$ cat src/rtl/fir_cfg_pkg.sv
// Shared configuration for the polyphase FIR interpolator: loader state encoding,
// coefficient-count derivation and address-width helper.
package fir_cfg_pkg;

  typedef enum logic [2:0] {
    ST_IDLE  = 3'd0,
    ST_LOAD  = 3'd1,
    ST_FLUSH = 3'd2,
    ST_DONE  = 3'd3,
    ST_ERR   = 3'd4
  } fir_state_e;

  // A symmetric filter of order ORD stores only half of its taps.
  function automatic int num_coeffs(input int ord);
    return (ord + 1) >> 1;
  endfunction

  function automatic int addr_width(input int n);
    return (n <= 1) ? 1 : $clog2(n);
  endfunction

endpackage

$ cat src/rtl/fir_coeff_loader_load_watchdog.sv
// load_watchdog: counts consecutive enabled cycles without a clear and flags the
// cycle on which the count would reach TIMEOUT.
module load_watchdog #(
  parameter int TIMEOUT = 1024
) (
  input  logic clk,
  input  logic nrst,
  input  logic clr,
  input  logic en,
  output logic expired
);

  localparam int TW = $clog2(TIMEOUT + 1);

  logic [TW-1:0] count_reg;

  always_ff @(posedge clk) begin
    if (!nrst) begin
      count_reg <= '0;
    end else if (clr) begin
      count_reg <= '0;
    end else if (en) begin
      count_reg <= count_reg + 1'b1;
    end
  end

  // Fires on the TIMEOUT-th stalled cycle so the owner leaves LOAD on that edge.
  assign expired = en && !clr && (count_reg == TW'(TIMEOUT - 1));

endmodule

$ cat src/rtl/fir_coeff_loader.sv
// fir_coeff_loader: streams a half-table of symmetric FIR coefficients into the
// interpolator write port. Optional checksum word: define FIR_COEFF_LOADER_CSUM_EN.
module fir_coeff_loader
  import fir_cfg_pkg::*;
#(
  parameter int ORD        = 255,
  parameter int COEFF_SIZE = 16,
  parameter int TIMEOUT    = 1024,
  localparam int NUM       = num_coeffs(ORD),
  localparam int AW        = addr_width(NUM)
) (
  input  logic                  clk,
  input  logic                  nrst,
  input  logic                  start,
  input  logic [COEFF_SIZE-1:0] s_data,
  input  logic                  s_valid,
  output logic                  s_ready,
  output logic                  c_we,
  output logic [AW-1:0]         c_addr,
  output logic [COEFF_SIZE-1:0] c_in,
  output logic                  busy,
  output logic                  done,
  output logic                  err
);

  fir_state_e state_reg, state_next;

  logic [AW-1:0]         cnt_reg, cnt_next;
  logic [AW-1:0]         c_addr_reg, c_addr_next;
  logic [COEFF_SIZE-1:0] c_in_reg, c_in_next;
  logic                  c_we_reg, c_we_next;
  logic                  s_ready_reg, busy_reg, done_reg, err_reg;

  logic hs, start_ok, last_word, wd_clr, wd_en, wd_expired;
  logic csum_phase, csum_match;

  assign hs        = s_valid & s_ready_reg;
  assign start_ok  = start && (state_reg inside {ST_IDLE, ST_DONE, ST_ERR});
  assign last_word = (cnt_reg == AW'(NUM - 1));

  // Timer restarts on every accepted word and whenever LOAD is (re)entered.
  assign wd_en  = (state_reg == ST_LOAD);
  assign wd_clr = (state_reg != ST_LOAD) || hs;

  load_watchdog #(
    .TIMEOUT (TIMEOUT)
  ) u_watchdog (
    .clk     (clk),
    .nrst    (nrst),
    .clr     (wd_clr),
    .en      (wd_en),
    .expired (wd_expired)
  );

`ifdef FIR_COEFF_LOADER_CSUM_EN
  localparam bit CSUM_EN = 1'b1;

  logic                  csum_phase_reg;
  logic [COEFF_SIZE-1:0] sum_reg;

  always_ff @(posedge clk) begin
    if (!nrst) begin
      csum_phase_reg <= 1'b0;
      sum_reg        <= '0;
    end else if (start_ok) begin
      csum_phase_reg <= 1'b0;
      sum_reg        <= '0;
    end else begin
      if (state_reg == ST_FLUSH) csum_phase_reg <= 1'b1;
      if (hs && !csum_phase_reg) sum_reg <= sum_reg + s_data;
    end
  end

  assign csum_phase = csum_phase_reg;
  assign csum_match = (s_data == sum_reg);
`else
  localparam bit CSUM_EN = 1'b0;

  assign csum_phase = 1'b0;
  assign csum_match = 1'b0;
`endif

  always_comb begin
    state_next  = state_reg;
    cnt_next    = cnt_reg;
    c_addr_next = c_addr_reg;
    c_in_next   = c_in_reg;
    c_we_next   = c_we_reg;

    case (state_reg)
      ST_IDLE, ST_DONE: state_next = start ? ST_LOAD : ST_IDLE;
      ST_ERR:           if (start) state_next = ST_LOAD;
      ST_LOAD: begin
        if (wd_expired) begin
          state_next = ST_ERR;
        end else if (hs) begin
          if (csum_phase) begin
            state_next = csum_match ? ST_DONE : ST_ERR;
          end else begin
            c_in_next   = s_data;
            c_addr_next = cnt_reg;
            c_we_next   = 1'b1;
            cnt_next    = cnt_reg + 1'b1;
            if (last_word) state_next = ST_FLUSH;
          end
        end
      end
      ST_FLUSH: begin
        c_we_next  = 1'b0;
        state_next = CSUM_EN ? ST_LOAD : ST_DONE;
      end
      default: state_next = ST_IDLE;
    endcase

    if (!(state_next inside {ST_LOAD, ST_FLUSH})) c_we_next = 1'b0;
    if (start_ok) cnt_next = '0;
  end

  always_ff @(posedge clk) begin
    if (!nrst) begin
      state_reg   <= ST_IDLE;
      cnt_reg     <= '0;
      c_addr_reg  <= '0;
      c_in_reg    <= '0;
      c_we_reg    <= 1'b0;
      s_ready_reg <= 1'b0;
      busy_reg    <= 1'b0;
      done_reg    <= 1'b0;
      err_reg     <= 1'b0;
    end else begin
      state_reg   <= state_next;
      cnt_reg     <= cnt_next;
      c_addr_reg  <= c_addr_next;
      c_in_reg    <= c_in_next;
      c_we_reg    <= c_we_next;
      s_ready_reg <= (state_next == ST_LOAD);
      busy_reg    <= (state_next inside {ST_LOAD, ST_FLUSH});
      done_reg    <= (state_next == ST_DONE);
      err_reg     <= (state_next == ST_ERR);
    end
  end

  assign s_ready = s_ready_reg;
  assign c_we    = c_we_reg;
  assign c_addr  = c_addr_reg;
  assign c_in    = c_in_reg;
  assign busy    = busy_reg;
  assign done    = done_reg;
  assign err     = err_reg;

endmodule

$ cat config.mk
export PLATFORM = asap7
export DESIGN_NAME = fir_coeff_loader
export DESIGN_NICKNAME = d
export VERILOG_FILES = /design/src/rtl/fir_cfg_pkg.sv /design/src/rtl/fir_coeff_loader_load_watchdog.sv /design/src/rtl/fir_coeff_loader.sv
export SDC_FILE = /design/constraint.sdc
export NUM_CORES = 1
export LEC_CHECK = 0
export BUFFER_PORTS_ARGS = -buffer_cell BUFx2_ASAP7_75t_R
export CORE_MARGIN = 1.2
export CORE_UTILIZATION = 59
export CORNER = WC
export CTS_CLUSTER_SIZE = 10
export DETAILED_ROUTE_END_ITERATION = 10
export PLACE_DENSITY = 0.85
export SKIP_CTS_REPAIR_TIMING = 1
export SLEW_MARGIN = 20
export SYNTH_ARGS = -nofsm -noshare
export SYNTH_HDL_FRONTEND = slang
export SYNTH_SLANG_ARGS = --single-unit
$ cat constraint.sdc
# times in ps, capacitances in fF
create_clock -name clk -period 1335 [get_ports clk]
set_input_delay 66.75 -clock clk [delete_from_list [all_inputs] [get_ports clk]]
set_output_delay 66.75 -clock clk [all_outputs]
set_load 2 [all_outputs]
==> out/metrics.csv <==
metric,value,unit
status,completed,
clk_latency,84,ps
dieArea,93.8,µm²
synth.most_common_cell,DFFHQNx1,
postSynthCellCount,252,
worstMarginPinSlew,153,ps
drt_pass1_iterations,3,
cp-start-kind,flop,
initial_utilization,61.7,%
htree_levels,2,
period_share,41.9,%
ys_ff_latch,48,
wl,517,µm
drc,0,
cp_slowest_stage_delay,110,ps
leakage,460,nW
synth_flop_cell,DFFHQNx1,
slew_headroom,52.2,%
drive_above_1_share,39.1,%
syn_nets,272,
ys_seq_area_share,44.7,%
vias_per_cell,6.33,
synth.distinct_cells,26,
wire_per_inst,1.60,µm
setup-tns-final,0,ps
num_rows,26,
setup_viol,0,
nFillCells,274,
yosysTopAreaCell,DFFHQNx1,
cts_sinks,48,
die_w,9.69,µm
path_max_fanout,28,
numCtsBuffers,5,
avgSynthCellArea,0.124,µm²
worstPathArrival,622,ps
finalNetCount,290,
multi_input_area,12.5,µm²
routedLengthm2,205,µm
dp_hpwl,385,µm
final_antenna_net_count,0,
dr_wl_m4,43,µm
power,62.6,µW
drtIter0Drc,51,
ys_warn_count,1,
die_y,9.69,µm
crit_required,1398,ps
grt_pass1_vias,1998,
critical_path_class,flop to flop,
vdd_drop_max,505,µV
largest_register_ffs,16,
max_cap_viol_count,0,
endpoint_kind,flop,
grt_max_degree,29,
slew_violations,0,
ys_top_cells_by_area,"DFFHQNx1, OA211x2, BUFx2",
post-route-min-period,559,ps
io_buffers,47,
seq_area,14.0,µm²
syn_to_final_growth,10.2,%
max_freq,1790,MHz
rsz0062_at_grt,false,
cts_tree,built,
clk_pin_slew,64,ps
crit_slowest_cell,DFFHQNx1,
grt_usage,7.00,%
synth_commonest_cells,"DFFHQNx1, INVx1, BUFx2, OA211x2, AO21x1",
yosys.area.top_type_share,44.7,%
core_area,50.8,µm²
hold_viol,0,
vias,2046,
io_pins,48,
crit_chain,INVx1 > AND3x1 > BUFx2 > NAND2x1 > BUFx3 > OR4x1 > NAND2x1 > AND3x1,
min_path_type,input pin to flop,
synthArstFlopShare,0,%
grt_pass1_wl,839,µm
powerDensity,1810,nW/µm²
clock_skew,8.79,ps
clk_path_buf_depth,2,
clock-root-buffer,BUFx2,
syn_area,31.3,µm²
grt-ovfl-total,0,
place_congestion,0.533,
antenna_cells,0,
wl_m3,247,µm
area by class of cell:
class | count | area share (%)
inverters | 40 | 5.11
multi-input cells | 125 | 36.3
repair buffers | 50 | 10.8
flip-flops and latches | 48 | 40.5
clock buffers | 8 | 2.87
well taps | 52 | 4.39
logic make-up after synthesis:
logic type,share of synthesized area [%]
buffers and inverters,15.3
and+or+nand+nor,17.6
xor gates and xnor gates,2.05
AOI/OAI and AO/OA,20.4
DFF,44.7
cells in the final DEF (no fill, tap or decap), drive strengths merged:
| cell | synthesis | layout |
|---|---|---|
| DFFHQN | 48 | 48 |
| OR3 | 11 | 11 |
| AO222 | 1 | 1 |
| XOR2 | 2 | 2 |
| BUF | 39 | 58 |
| OR4 | 6 | 6 |
| OR5 | 2 | 2 |
| OA211 | 27 | 27 |
| AND4 | 1 | 1 |
| OR2 | 4 | 4 |
| OA21 | 2 | 2 |
| AOI21 | 2 | 2 |
| NOR2 | 4 | 4 |
| AND3 | 13 | 13 |
| AND2 | 8 | 8 |
| OAI21 | 3 | 3 |
| XNOR2 | 2 | 2 |
| INV | 40 | 40 |
| NAND2 | 11 | 11 |
| AO21 | 26 | 26 |
through the flow:
step                utilization, %  hold WS (ps)  setup slack [ps]  instances  area, µm²
finish                        68.0          15.1               776        323       34.5
CTS                           68.0          13.2               780        323       34.5
global placement              65.6          97.0               791        313       33.3
global route                  68.0          9.09               750        323       34.5
detailed placement            66.0          97.9               792        315       33.5
floorplan                        -          83.5               817        252       31.3
critical path: cells and delay by family (launching register included):
| family | cells | cell delay [ps] |
|---|---|---|
| buffers and inverters | 3 | 183 |
| DFF | 1 | 110 |
| and+or+nand+nor | 5 | 239 |
worst paths after layout:
check	from	end	slack, ps	cells after the start
setup reg to reg	state_reg[0]$_SDFF_PN0_	cnt_reg[3]$_SDFFE_PP0P_	776	8
hold reg to reg	u_watchdog.count_reg[4]$_SDFFE_PP0P_	u_watchdog.count_reg[4]$_SDFFE_PP0P_	97	2
hold / removal	s_valid	u_watchdog.count_reg[1]$_SDFFE_PP0P_	15	3
setup / recovery	state_reg[0]$_SDFF_PN0_	cnt_reg[3]$_SDFFE_PP0P_	776	8
layer usage:
metal | track usage [%] | part of all wire (%)
M3 | 14.4 | 48
M5 | 2.14 | 3.9
M6 | 0 | 0
M2 | 15.0 | 40
M7 | 0 | 0
M4 | 2.37 | 8.3
power by group:
part | leakage (nW) | internal (mW) | switching, mW
Clock | 17.4 | 0.0105 | 0.0103
Sequential | 123 | 0.0345 | 0.000352
Combinational | 320 | 0.00318 | 0.00333
Power figures use the tool's default switching activity.
